--- src/rtl/aes_mixcol_iter.sv ---
// Iterative MixColumns / InvMixColumns engine over a 128-bit AES state.
// Transforms COLS_PER_CYCLE columns per clock in place; bypass passes the state through for the final round.
module aes_mixcol_iter #(
    parameter int unsigned COLS_PER_CYCLE = 1
) (
    input  logic         clk,
    input  logic         rst,
    input  logic         valid_i,
    output logic         ready_o,
    input  logic [127:0] state_i,
    input  logic         inv_i,
    input  logic         bypass_i,
    output logic         valid_o,
    input  logic         ready_i,
    output logic [127:0] state_o
);

    localparam int unsigned NUM_STEPS = (COLS_PER_CYCLE == 0) ? 1 : 4 / COLS_PER_CYCLE;
    localparam int unsigned CNT_W     = 2;

    generate
        if (!(COLS_PER_CYCLE == 1 || COLS_PER_CYCLE == 2 || COLS_PER_CYCLE == 4)) begin : g_bad_param
            $error("aes_mixcol_iter: COLS_PER_CYCLE must be 1, 2 or 4");
        end
    endgenerate

    typedef enum logic [1:0] {
        IDLE = 2'd0,
        BUSY = 2'd1,
        DONE = 2'd2
    } fsm_t;

    fsm_t               fsm;
    logic [CNT_W-1:0]   cnt;
    logic               inv_q;
    logic               byp_q;
    logic [127:0]       work;
    logic [127:0]       work_next;
    int unsigned        col_idx;

    // Multiply by x in GF(2^8) modulo 0x11B.
    function automatic logic [7:0] xt(input logic [7:0] b);
        return {b[6:0], 1'b0} ^ (b[7] ? 8'h1b : 8'h00);
    endfunction

    // One column through the forward or inverse MixColumns matrix.
    function automatic logic [31:0] mix_col(input logic [31:0] col, input logic inv);
        logic [7:0] a  [4];
        logic [7:0] p2 [4];
        logic [7:0] p3 [4];
        logic [7:0] p9 [4];
        logic [7:0] pb [4];
        logic [7:0] pd [4];
        logic [7:0] pe [4];
        logic [7:0] x2, x4, x8;
        logic [31:0] res;
        res = '0;
        for (int r = 0; r < 4; r++) begin
            a[r]  = col[31-8*r -: 8];
            x2    = xt(a[r]);
            x4    = xt(x2);
            x8    = xt(x4);
            p2[r] = x2;
            p3[r] = x2 ^ a[r];
            p9[r] = x8 ^ a[r];
            pb[r] = x8 ^ x2 ^ a[r];
            pd[r] = x8 ^ x4 ^ a[r];
            pe[r] = x8 ^ x4 ^ x2;
        end
        for (int r = 0; r < 4; r++) begin
            if (inv) begin
                res[31-8*r -: 8] = pe[r] ^ pb[(r+1)%4] ^ pd[(r+2)%4] ^ p9[(r+3)%4];
            end else begin
                res[31-8*r -: 8] = p2[r] ^ p3[(r+1)%4] ^ a[(r+2)%4] ^ a[(r+3)%4];
            end
        end
        return res;
    endfunction

    // Working state with the current step's columns replaced by their transform.
    always_comb begin
        work_next = work;
        col_idx   = 0;
        for (int unsigned j = 0; j < COLS_PER_CYCLE; j++) begin
            col_idx = (32'(cnt) * COLS_PER_CYCLE + j) % 4;
            work_next[127-32*col_idx -: 32] = mix_col(work[127-32*col_idx -: 32], inv_q);
        end
    end

    assign ready_o = (fsm == IDLE) && !rst;
    assign state_o = work;

    always_ff @(posedge clk) begin
        if (rst) begin
            fsm     <= IDLE;
            valid_o <= 1'b0;
            work    <= '0;
            cnt     <= '0;
            inv_q   <= 1'b0;
            byp_q   <= 1'b0;
        end else begin
            case (fsm)
                IDLE: begin
                    if (valid_i) begin
                        work  <= state_i;
                        inv_q <= inv_i;
                        byp_q <= bypass_i;
                        cnt   <= '0;
                        fsm   <= BUSY;
                    end
                end
                BUSY: begin
                    if (!byp_q) begin
                        work <= work_next;
                    end
                    cnt <= cnt + CNT_W'(1);
                    if (cnt == CNT_W'(NUM_STEPS - 1)) begin
                        fsm     <= DONE;
                        valid_o <= 1'b1;
                    end
                end
                DONE: begin
                    // Result is held until downstream takes it; no new accept in this cycle.
                    if (ready_i) begin
                        valid_o <= 1'b0;
                        fsm     <= IDLE;
                    end
                end
                default: begin
                    fsm     <= IDLE;
                    valid_o <= 1'b0;
                end
            endcase
        end
    end

endmodule

--- config.mk ---
export PLATFORM = asap7
export DESIGN_NAME = aes_mixcol_iter
export DESIGN_NICKNAME = d
export VERILOG_FILES = /design/src/rtl/aes_mixcol_iter.sv
export SDC_FILE = /design/constraint.sdc
export NUM_CORES = 1
export LEC_CHECK = 0
export BUFFER_PORTS_ARGS = -buffer_cell BUFx4_ASAP7_75t_R
export CELL_PAD_IN_SITES_DETAIL_PLACEMENT = 1
export CELL_PAD_IN_SITES_GLOBAL_PLACEMENT = 1
export CORE_MARGIN = 1
export CORE_UTILIZATION = 48
export CORNER = BC
export DETAILED_ROUTE_END_ITERATION = 16
export PLACE_DENSITY = 0.95
export SYNTH_ARGS = -nofsm -noshare
export SYNTH_HDL_FRONTEND = slang
export SYNTH_SLANG_ARGS = --single-unit
--- constraint.sdc ---
# times in ps, capacitances in fF
create_clock -name clk -period 500 [get_ports clk]
set_input_delay 25 -clock clk [delete_from_list [all_inputs] [get_ports clk]]
set_output_delay 25 -clock clk [all_outputs]
set_load 3 [all_outputs]
==> flow_summary.json, run 1 <==
{
  "status": "completed",
  "slew_headroom_pct": 14.7,
  "placedCellCount": 1562,
  "ant_nets": 0,
  "swShare_pct": 39.6,
  "max-cap-violations": 0,
  "design_area_um2": 202,
  "setup_viol": 0,
  "min_period_ps": 420,
  "final_max_slew_viol_count": 0,
  "max_freq_mhz": 2380,
  "drc": 0,
  "async_flop_share_pct": 0,
  "drtPass1Iterations": 5,
  "syn_inst": 1244,
  "finalCritPeriodShare_pct": 83.9,
  "place_hpwl_mm": 4.22,
  "cts_root_buf": "BUFx4",
  "grt_use_total_pct": 18.1,
  "fin_cells": 1661,
  "grt_max_degree": 98,
  "worstSetupEndpointType": "flop",
  "grt_pass1_wl_mm": 9.22,
  "min_path_type": "primary input to flop",
  "wire_per_inst_um": 3.99,
  "placed_area_um2": 190,
  "rsz0062_at_grt": "no",
  "pin_count": 264,
  "postCtsSetupBuffers": 0,
  "cts-buffers-inserted": 17,
  "initial_core_util_pct": 48.7,
  "die_h_um": 20.6,
  "drtIter0Drc": 545,
  "nFillCells": 2307,
  "chipWidth_um": 20.6,
  "fin_skew_ps": 6.23,
  "synth_ff_type": "DFFHQNx1",
  "seq_area_frac_synth_pct": 23.8,
  "tightest_slew_ps": 273,
  "cts_tree": "built",
  "drive_above_1_share_pct": 55.8,
  "core.rowCount": 68,
  "cts_sinks": 135,
  "num-nets-final": 1646,
  "clock_latency_ps": 68,
  "power_frac_seq_pct": 13.3,
  "io_buffers": 263,
  "overflow": 0,
  "fin_util_pct": 59.3,
  "cp.arrival_ps": 475,
  "wirelength_mm": 6.63,
  "htree_levels": 4,
  "syn2layout_area_growth_pct": 21.6,
  "final.setup.tns_ps": 0,
  "combPwrFrac_pct": 72.4,
  "diodes": 0,
  "synth_top_area_share_pct": 23.8,
  "synth_warnings": 1,
  "p_leak_nw": 136,
  "gp_congestion": 0.623,
  "final-seq-area_um2": 39.4,
  "synth.avg_cell_area_um2": 0.133,
  "clockPowerShare_pct": 14.3,
  "clkTransAtPathRegs_ps": 15,
  "ys_seq_elements": 135,
  "vias": 15400,
  "grt_pass1_vias": 13500,
  "multi_input_area_um2": 111,
  "die_area_um2": 424,
  "power.density_nw_per_um2": 19500,
  "startpoint_type": "flop",
  "cts_buffer_depth": 2,
  "critPathMaxFanout": 21,
  "synth_area_leaders": "DFFHQNx1 24%, XNOR2x2 19%, OA211x2 11%, AO221x1 7.4%, NAND2x1 5.4%",
  "synth_nets": 1378,
  "coreArea_um2": 340,
  "yosys.area.top_type": "DFFHQNx1",
  "max-vdd-ir-drop_uv": 8320,
  "hold_violations": 0,
  "worstPathRequired_ps": 555,
  "internal_power_mw": 2.37,
  "p_sw_mw": 1.56,
  "avgViaCountPerCell": 9.26,
  "synth_cell_types": 32,
  "syn-cell-area_um2": 166,
  "crit_type": "flop to flop"
}
## worst paths after layout
path	start	to	slack, ps	cells after the start
max	cnt[0]	state_o[100]	80	12
max reg2reg	cnt[0]	state_o[100]	80	12
min reg2reg	state_o[30]	state_o[30]	41	1
min	state_i[78]	state_o[78]	1	5
## through the flow
stage	power [mW]	worst slack, ps	hold WS (ps)
after CTS	3.82	111	0.107
after floorplan	2.84	163	30.7
after global placement	3.19	121	40.1
after global routing	3.95	83.1	0.259
final	3.93	80.5	0.991
after detailed placement	3.24	113	40.1
## synth_stat cells (2+ instances only)
library cell  number
XNOR2x2          196
NOR2x1            18
NAND2x1          102
NAND3x1            3
OR3x1             10
OR2x2              3
XNOR2x1           38
OA211x2          161
XOR2x2            40
OAI21x1           18
BUFx6f             2
DFFHQNx1         135
OAI22x1            6
AO221x1           84
AOI21x1           34
AND2x2            15
AO21x1            23
NOR2x2            17
BUFx3              5
BUFx2             79
AND3x1             8
AOI221x1           7
OA22x2             4
AOI211x1          12
AO22x1             5
OA21x2            38
AO32x1             4
BUFx12f            5
BUFx4f             2
AND4x1            10
INVx1            159
## worst max-delay path: stages (launching register included)
cell and delay (ps):
DFFHQNx1 42, INVx1 34, BUFx3 35, OA211x2 44
NOR2x2 23, XNOR2x2 38, XOR2x2 25, XNOR2x1 24
XOR2x1 26, XNOR2x1 29, NAND2x1 17, XNOR2x2 35
AOI21x1 13
## sequential cells by signal, indices dropped and copies added (netlist names)
signal,flops
byp_q,1
cnt,2
valid_o,1
state_o,128
fsm,2
inv_q,1
## power by group through the flow
stage,clock network [mW],logic [mW],registers [mW]
2_1_floorplan,0,2.32,0.526
4_1_cts,0.550,2.75,0.520
3_3_place_gp,0,2.66,0.530
5_1_grt,0.567,2.86,0.524
3_5_place_dp,0,2.71,0.531
6_report,0.560,2.84,0.523
## area by class of cell
type	count	share of cell area (%)
Clock buffer	28	3.13
Multi-Input combinational cell	857	55.3
Tap cell	136	1.97
Sequential cell	135	19.5
Timing Repair Buffer	342	16.4
Clock inverter	4	0.181
Inverter	159	3.46
## logic make-up after synthesis
logic type,count (synthesis),synth area share (%)
AND/OR/NAND/NOR,186,10.6
AO/OA/AOI/OAI,396,29.6
flip-flops,135,23.8
XOR/XNOR,275,27.0
buffers and inverters,252,9.04
## repair_timing
item                                    in CTS  in global routing
endpoints found under the setup margin       0                  0
hold endpoints to repair                    48                 10
gates resized for setup                      0                  0
hold buffers                                57                 10
## cells in the final DEF (no fill, tap or decap), drive strengths merged
cell type  instances
AOI211            12
AND4              10
NOR2              35
AOI221             7
NAND2            102
AO32               4
OR3               10
XNOR2            234
DFFHQN           135
OAI21             18
INV              163
OA211            161
AOI21             34
OR2                3
AO22               5
NAND3              3
AO221             84
AO21              23
AND2              15
OA22               4
OAI22              6
OA21              38
XOR2              41
BUF              370
AND3               8
## layer usage
| metal | GRT usage, % | vias to the layer above | wire [µm] |
|---|---|---|---|
| M1 | - | 4790 | - |
| M5 | 7.16 | 7 | 416 |
| M7 | 0 | - | 5 |
| M4 | 6.80 | 411 | 1090 |
| M2 | 37.3 | 8233 | 1930 |
| M3 | 37.0 | 1936 | 3190 |
| M6 | 0 | 4 | 1 |
No activity file was read; power rests on OpenSTA's default activity.
==> run 2, diff against run 1 <==
--- a/config.mk
+++ b/config.mk
@@ -5,14 +5,15 @@
 export SDC_FILE = /design/constraint.sdc
 export NUM_CORES = 1
 export LEC_CHECK = 0
+export ABC_AREA = 1
 export BUFFER_PORTS_ARGS = -buffer_cell BUFx4_ASAP7_75t_R
 export CELL_PAD_IN_SITES_DETAIL_PLACEMENT = 1
 export CELL_PAD_IN_SITES_GLOBAL_PLACEMENT = 1
 export CORE_MARGIN = 1
-export CORE_UTILIZATION = 48
+export CORE_UTILIZATION = 41
 export CORNER = BC
 export DETAILED_ROUTE_END_ITERATION = 16
-export PLACE_DENSITY = 0.95
+export PLACE_DENSITY = 0.9
 export SYNTH_ARGS = -nofsm -noshare
 export SYNTH_HDL_FRONTEND = slang
 export SYNTH_SLANG_ARGS = --single-unit
==> constraint.sdc (replaced) <==
# times in ps, capacitances in fF
create_clock -name clk -period 340 [get_ports clk]
set_input_delay 17 -clock clk [delete_from_list [all_inputs] [get_ports clk]]
set_output_delay 17 -clock clk [all_outputs]
set_load 3 [all_outputs]
==> flow_summary.json, run 2 <==
{
  "power.density_nw_per_um2": 23000,
  "chipWidth_um": 24.8,
  "min_from": "state_i[108]",
  "max-cap-violations": 0,
  "grt_pass1_vias": 20500,
  "worstPathRequired_ps": 387,
  "rr_endpoint": "state_o[4]",
  "drive_above_1_share_pct": 52.4,
  "design_area_um2": 301,
  "grt_max_degree": 128,
  "p_total_mw": 6.94,
  "finalCritPeriodShare_pct": 113,
  "diodes": 0,
  "crit_type": "flop to flop",
  "io_buffers": 263,
  "violations": "setup timing",
  "synth_ff_type": "DFFHQNx1",
  "dp_slack_ps": -18.6,
  "num-nets-final": 2745,
  "max_freq_mhz": 2610,
  "max-vdd-ir-drop_uv": 8290,
  "die_h_um": 24.8,
  "final.setup.tns_ps": -3258,
  "wl_m2_mm": 2.97,
  "cp_top_family": "simple AND/OR/NAND/NOR gates",
  "worst-path-buf-inv": 4,
  "avgViaCountPerCell": 8.21,
  "clock_latency_ps": 66,
  "vias": 22900,
  "initial_core_util_pct": 41.3,
  "die_area_um2": 616,
  "cp_cell_sequence": "BUFx12f > BUFx12f > NOR2x2 > INVx1 > AOI21x1 > NOR2x2 > NAND2x2 > AOI21x1 > NOR2x2 > XOR2x2 > XOR2x2 > XOR2x1 > INVx1 > NAND2x1 > AOI21x1 > NAND2x1 > AOI21x1",
  "crit_slowest_cell": "DFFHQNx2",
  "m3WireLength_mm": 5.87,
  "seq_area_frac_synth_pct": 18.4,
  "setup_slack_ps": -43.6,
  "ant_nets": 0,
  "slowest_delay_ps": 52,
  "p_leak_nw": 215,
  "synth_top_area_share_pct": 18.4,
  "pin_count": 264,
  "syn-cell-area_um2": 213,
  "wire_per_inst_um": 3.94,
  "synth_common_cells": "239 x AOI21x1, 239 x NAND2x1, 233 x XOR2x2, 206 x AO21x1, 203 x INVx1",
  "setup_viol": 128,
  "tightest_slew_ps": 272,
  "reg2reg_slack_ps": -44,
  "cts_root_buf": "BUFx8",
  "cts_tree": "built",
  "min_path_type": "primary input to flop",
  "synth.avg_cell_area_um2": 0.118,
  "drtIter0Drc": 340,
  "htree_levels": 4,
  "yosys.area.top_type": "DFFHQNx1",
  "synth_warnings": 1,
  "fin_util_pct": 58.3,
  "status": "complete, but fails checks",
  "placed_area_um2": 258,
  "slew_headroom_pct": 15.1,
  "crit_path_start": "cnt[0]",
  "rr_startpoint": "cnt[0]",
  "syn_inst": 1807,
  "async_flop_share_pct": 0,
  "fin_skew_ps": 10.6,
  "cts-buffers-inserted": 17,
  "cp.depth": 17,
  "grt_pass1_wl_mm": 13.6,
  "startpoint_type": "flop",
  "rsz0062_at_grt": "yes",
  "ys_seq_elements": 135,
  "wirelength_mm": 11.0,
  "highest_layer": "M7",
  "synth_area_leaders": "DFFHQNx1 18%, XOR2x2 18%, AOI21x1 13%, NAND2x1 9.8%, AO21x1 8.4%",
  "core.rowCount": 84,
  "ff2ff_path_depth": 17,
  "drc": 0,
  "final_common_cell": "BUFx2",
  "largest_reg_flops": 128,
  "critical_path.endpoint": "state_o[4]",
  "cpMostUsedCell": "AOI21x1",
  "hold_violations": 0,
  "cts_sinks": 135,
  "gp_congestion": 0.658,
  "clkTransAtPathRegs_ps": 10,
  "synth_cell_types": 36,
  "cts_buffer_depth": 2,
  "critPathMaxFanout": 9,
  "wl_m4_mm": 1.35,
  "overflow": 0,
  "worstSetupEndpointType": "flop",
  "coreArea_um2": 517,
  "synth_nets": 1941,
  "most-common-layout-cells": "319 x BUFx2, 263 x BUFx4, 239 x AOI21x1",
  "grt_use_total_pct": 18.6,
  "place_hpwl_mm": 6.10,
  "syn2layout_area_growth_pct": 41.2,
  "cp.arrival_ps": 431,
  "min_period_ps": 384,
  "drtPass1Iterations": 6,
  "final_max_slew_viol_count": 0
}
==> run 2: worst min path at each step <==
stage              endpoint  slack (ps)  cells after the start
5_1_grt        state_o[108]           3                      5
4_1_cts          state_o[0]        0.05                      5
6_report       state_o[108]           5                      5
3_3_place_gp    state_o[57]          40                      3
3_5_place_dp    state_o[57]          40                      3
2_1_floorplan  state_o[123]          22                      2
==> run 2: where the power goes <==
part           internal, mW  switching, mW
Combinational          2.57           2.61
Clock                 0.644          0.317
Sequential            0.720         0.0764
Total                  3.94           3.01
==> run 2: metal layers <==
| layer | vias to the layer above | GRT usage [%] |
|---|---|---|
| M1 | 7402 | - |
| M3 | 2470 | 43.4 |
| M2 | 12500 | 33.4 |
| M4 | 572 | 5.15 |
| M6 | 16 | 0.204 |
| M5 | 14 | 7.11 |
| M7 | - | 0.0636 |
==> run 2: through the flow <==
step                      instances  hold slack (ps)
after floorplan                1807             21.6
after global placement         2364             39.7
after detailed placement       2364             39.9
after CTS                      2722           0.0533
after global routing           2792             3.00
final                          2792             4.55
==> run 2: area by class of cell <==
class	count	area (µm²)
tap	168	4.90
sequential	135	39.4
clock inverter	2	0.175
clock buffer	30	7.71
inverter	210	9.71
timing repair buffer	882	81.5
multi-input combinational	1365	158
fill	3802	215
==> run 2: kinds of logic after synthesis <==
group           after synthesis  synth area share, %
compound gates              611                 30.6
buf+inv                     307                 8.71
flops                       135                 18.4
simple gates                476                 21.2
xor+xnor                    278                 21.0
==> run 2: worst min-delay path, stage by stage <==
cell,delay (ps)
BUFx2,11
BUFx4,17
BUFx2,14
AOI21x1,9
AOI21x1,8
==> run 2: repair_timing <==
action	in CTS	in global routing
pin swaps	51	87
hold buffers	296	20
gates cloned	1	1
setup endpoints to repair	111	128
hold endpoints to repair	133	20
setup buffers	29	49
gates resized for setup	55	37
==> run 3, diff against run 2 <==
--- a/config.mk
+++ b/config.mk
@@ -6,14 +6,14 @@
 export NUM_CORES = 1
 export LEC_CHECK = 0
 export ABC_AREA = 1
-export BUFFER_PORTS_ARGS = -buffer_cell BUFx4_ASAP7_75t_R
 export CELL_PAD_IN_SITES_DETAIL_PLACEMENT = 1
 export CELL_PAD_IN_SITES_GLOBAL_PLACEMENT = 1
 export CORE_MARGIN = 1
-export CORE_UTILIZATION = 41
+export CORE_UTILIZATION = 45
 export CORNER = BC
 export DETAILED_ROUTE_END_ITERATION = 16
-export PLACE_DENSITY = 0.9
+export DONT_BUFFER_PORTS = 1
+export PLACE_DENSITY = 0.89
 export SYNTH_ARGS = -nofsm -noshare
 export SYNTH_HDL_FRONTEND = slang
 export SYNTH_SLANG_ARGS = --single-unit
==> flow_summary.json, run 3 (synthesis gave the netlist of run 2 again) <==
{
  "status": "complete, but fails checks",
  "violations": "setup timing",
  "avgViaCountPerCell": 8.85,
  "fin_cells": 2690,
  "wl_m2_mm": 2.93,
  "max-vdd-ir-drop_uv": 8900,
  "most-common-layout-cells": "453 x BUFx2, 257 x BUFx3, 239 x AOI21x1",
  "core.rowCount": 80,
  "clock_latency_ps": 67,
  "placedCellCount": 2128,
  "grt_use_total_pct": 21.4,
  "p_leak_nw": 205,
  "hold_path_end": "state_o[54]",
  "fin_skew_ps": 9.52,
  "startpoint_type": "flop",
  "cts_sinks": 135,
  "clkTransAtPathRegs_ps": 19,
  "m3WireLength_mm": 6.10,
  "largest_reg_flops": 128,
  "ff2ff_path_depth": 16,
  "drtPass1Iterations": 5,
  "max_freq_mhz": 2550,
  "die_area_um2": 565,
  "setup_viol": 128,
  "place_hpwl_mm": 5.91,
  "wirelength_mm": 12.1,
  "htree_levels": 4,
  "setup_slack_ps": -52.2,
  "initial_core_util_pct": 45.5,
  "tightest_slew_ps": 305,
  "worstPathRequired_ps": 390,
  "cts_buffer_depth": 2,
  "cts-buffers-inserted": 17,
  "drive_above_1_share_pct": 51.4,
  "crit_type": "flop to flop",
  "grt_pass1_wl_mm": 14.2,
  "hold_violations": 0,
  "gp_congestion": 0.688,
  "rsz0062_at_grt": "yes",
  "fin_util_pct": 61.4,
  "rr_endpoint": "state_o[68]",
  "overflow": 0,
  "nFillCells": 3597,
  "power.density_nw_per_um2": 24200,
  "drc": 0,
  "cp.arrival_ps": 442,
  "diodes": 0,
  "pin_count": 264,
  "cts_tree": "built",
  "min_period_ps": 392,
  "grt_max_degree": 130,
  "reg2reg_slack_ps": -52,
  "grt_pass1_vias": 20600,
  "vias": 23800,
  "finalCritPeriodShare_pct": 115,
  "cts_root_buf": "BUFx8",
  "drtIter0Drc": 530,
  "die_h_um": 23.8,
  "max-cap-violations": 0,
  "ant_nets": 0,
  "min_path_type": "primary input to flop",
  "hold_depth": 5,
  "wl_m4_mm": 1.68,
  "rr_startpoint": "cnt[0]",
  "chipWidth_um": 23.8,
  "min_from": "state_i[54]",
  "final_max_slew_viol_count": 0,
  "final_common_cell": "BUFx2",
  "coreArea_um2": 469,
  "slew_headroom_pct": 4.57,
  "num-nets-final": 2651,
  "wire_per_inst_um": 4.49,
  "critPathMaxFanout": 11,
  "io_buffers": 0,
  "syn2layout_area_growth_pct": 34.8,
  "worstSetupEndpointType": "flop"
}
## run 3: how the worst max path moves through the flow
stage / slack [ps] / to / cells past startpoint / startpoint
2_1_floorplan: 11 / state_o[101] / 15 / cnt[0]
3_3_place_gp: -8 / state_o[69] / 15 / cnt[0]
3_5_place_dp: -14 / state_o[68] / 17 / cnt[0]
4_1_cts: -8 / state_o[68] / 18 / cnt[0]
5_1_grt: -49 / state_o[68] / 18 / cnt[0]
6_report: -52 / state_o[68] / 16 / cnt[0]
## run 3: timing repair
action,CTS,global route
setup buffers,35,43
resized for setup,68,59
hold buffers,441,10
cloned,0,2
endpoints found under the hold margin,133,5
pin swaps,76,143
setup endpoints to repair,99,128
## run 3: layout make-up
| type | count | area (µm²) | share of cell area, % |
|---|---|---|---|
| Multi-Input combinational cell | 1365 | 159 | 55.3 |
| Tap cell | 160 | 4.67 | 1.62 |
| Clock inverter | 10 | 0.816 | 0.284 |
| Sequential cell | 135 | 39.4 | 13.7 |
| Clock buffer | 22 | 6.12 | 2.13 |
| Timing Repair Buffer | 788 | 68.0 | 23.6 |
| Inverter | 210 | 9.71 | 3.38 |
## run 3: metal layers
metal	global-route usage, %	share of wire, %	up-vias
M7	0	0.26	-
M6	0	0.20	12
M5	12.2	11	38
M4	7.06	14	958
M3	47.9	50	3007
M2	37.1	24	12600
M1	-	-	7218
## run 3: metrics by stage
stage	setup slack, ps	total power, mW	instance area, µm²	hold WS (ps)	TNS, ps
finish	-52.2	6.97	288	1.27	-4255
global route	-48.6	6.98	288	1.32	-3919
CTS	-7.57	6.38	280	-21.3	-228
detailed placement	-14.3	5.20	234	22.2	-450
global placement	-8.20	5.10	234	21.9	-85.0
floorplan	10.9	4.34	213	21.6	0
## run 3: power by group
part	switching [mW]	internal, mW
registers	0.0835	0.719
logic	2.75	2.53
clock network	0.357	0.530
## run 3: worst max-delay path: stages (launching register included)
cell	delay, ps
DFFHQNx2	48
BUFx6f	20
BUFx12f	15
NOR2x2	16
INVx2	7
AOI21x1	12
NOR2x2	22
NAND2x1	21
AOI21x1	14
NOR2x2	19
XOR2x2	35
XOR2x1	21
XOR2x1	24
AOI21x1	12
AOI21x1	29
NAND2x1	14
AOI21x1	17
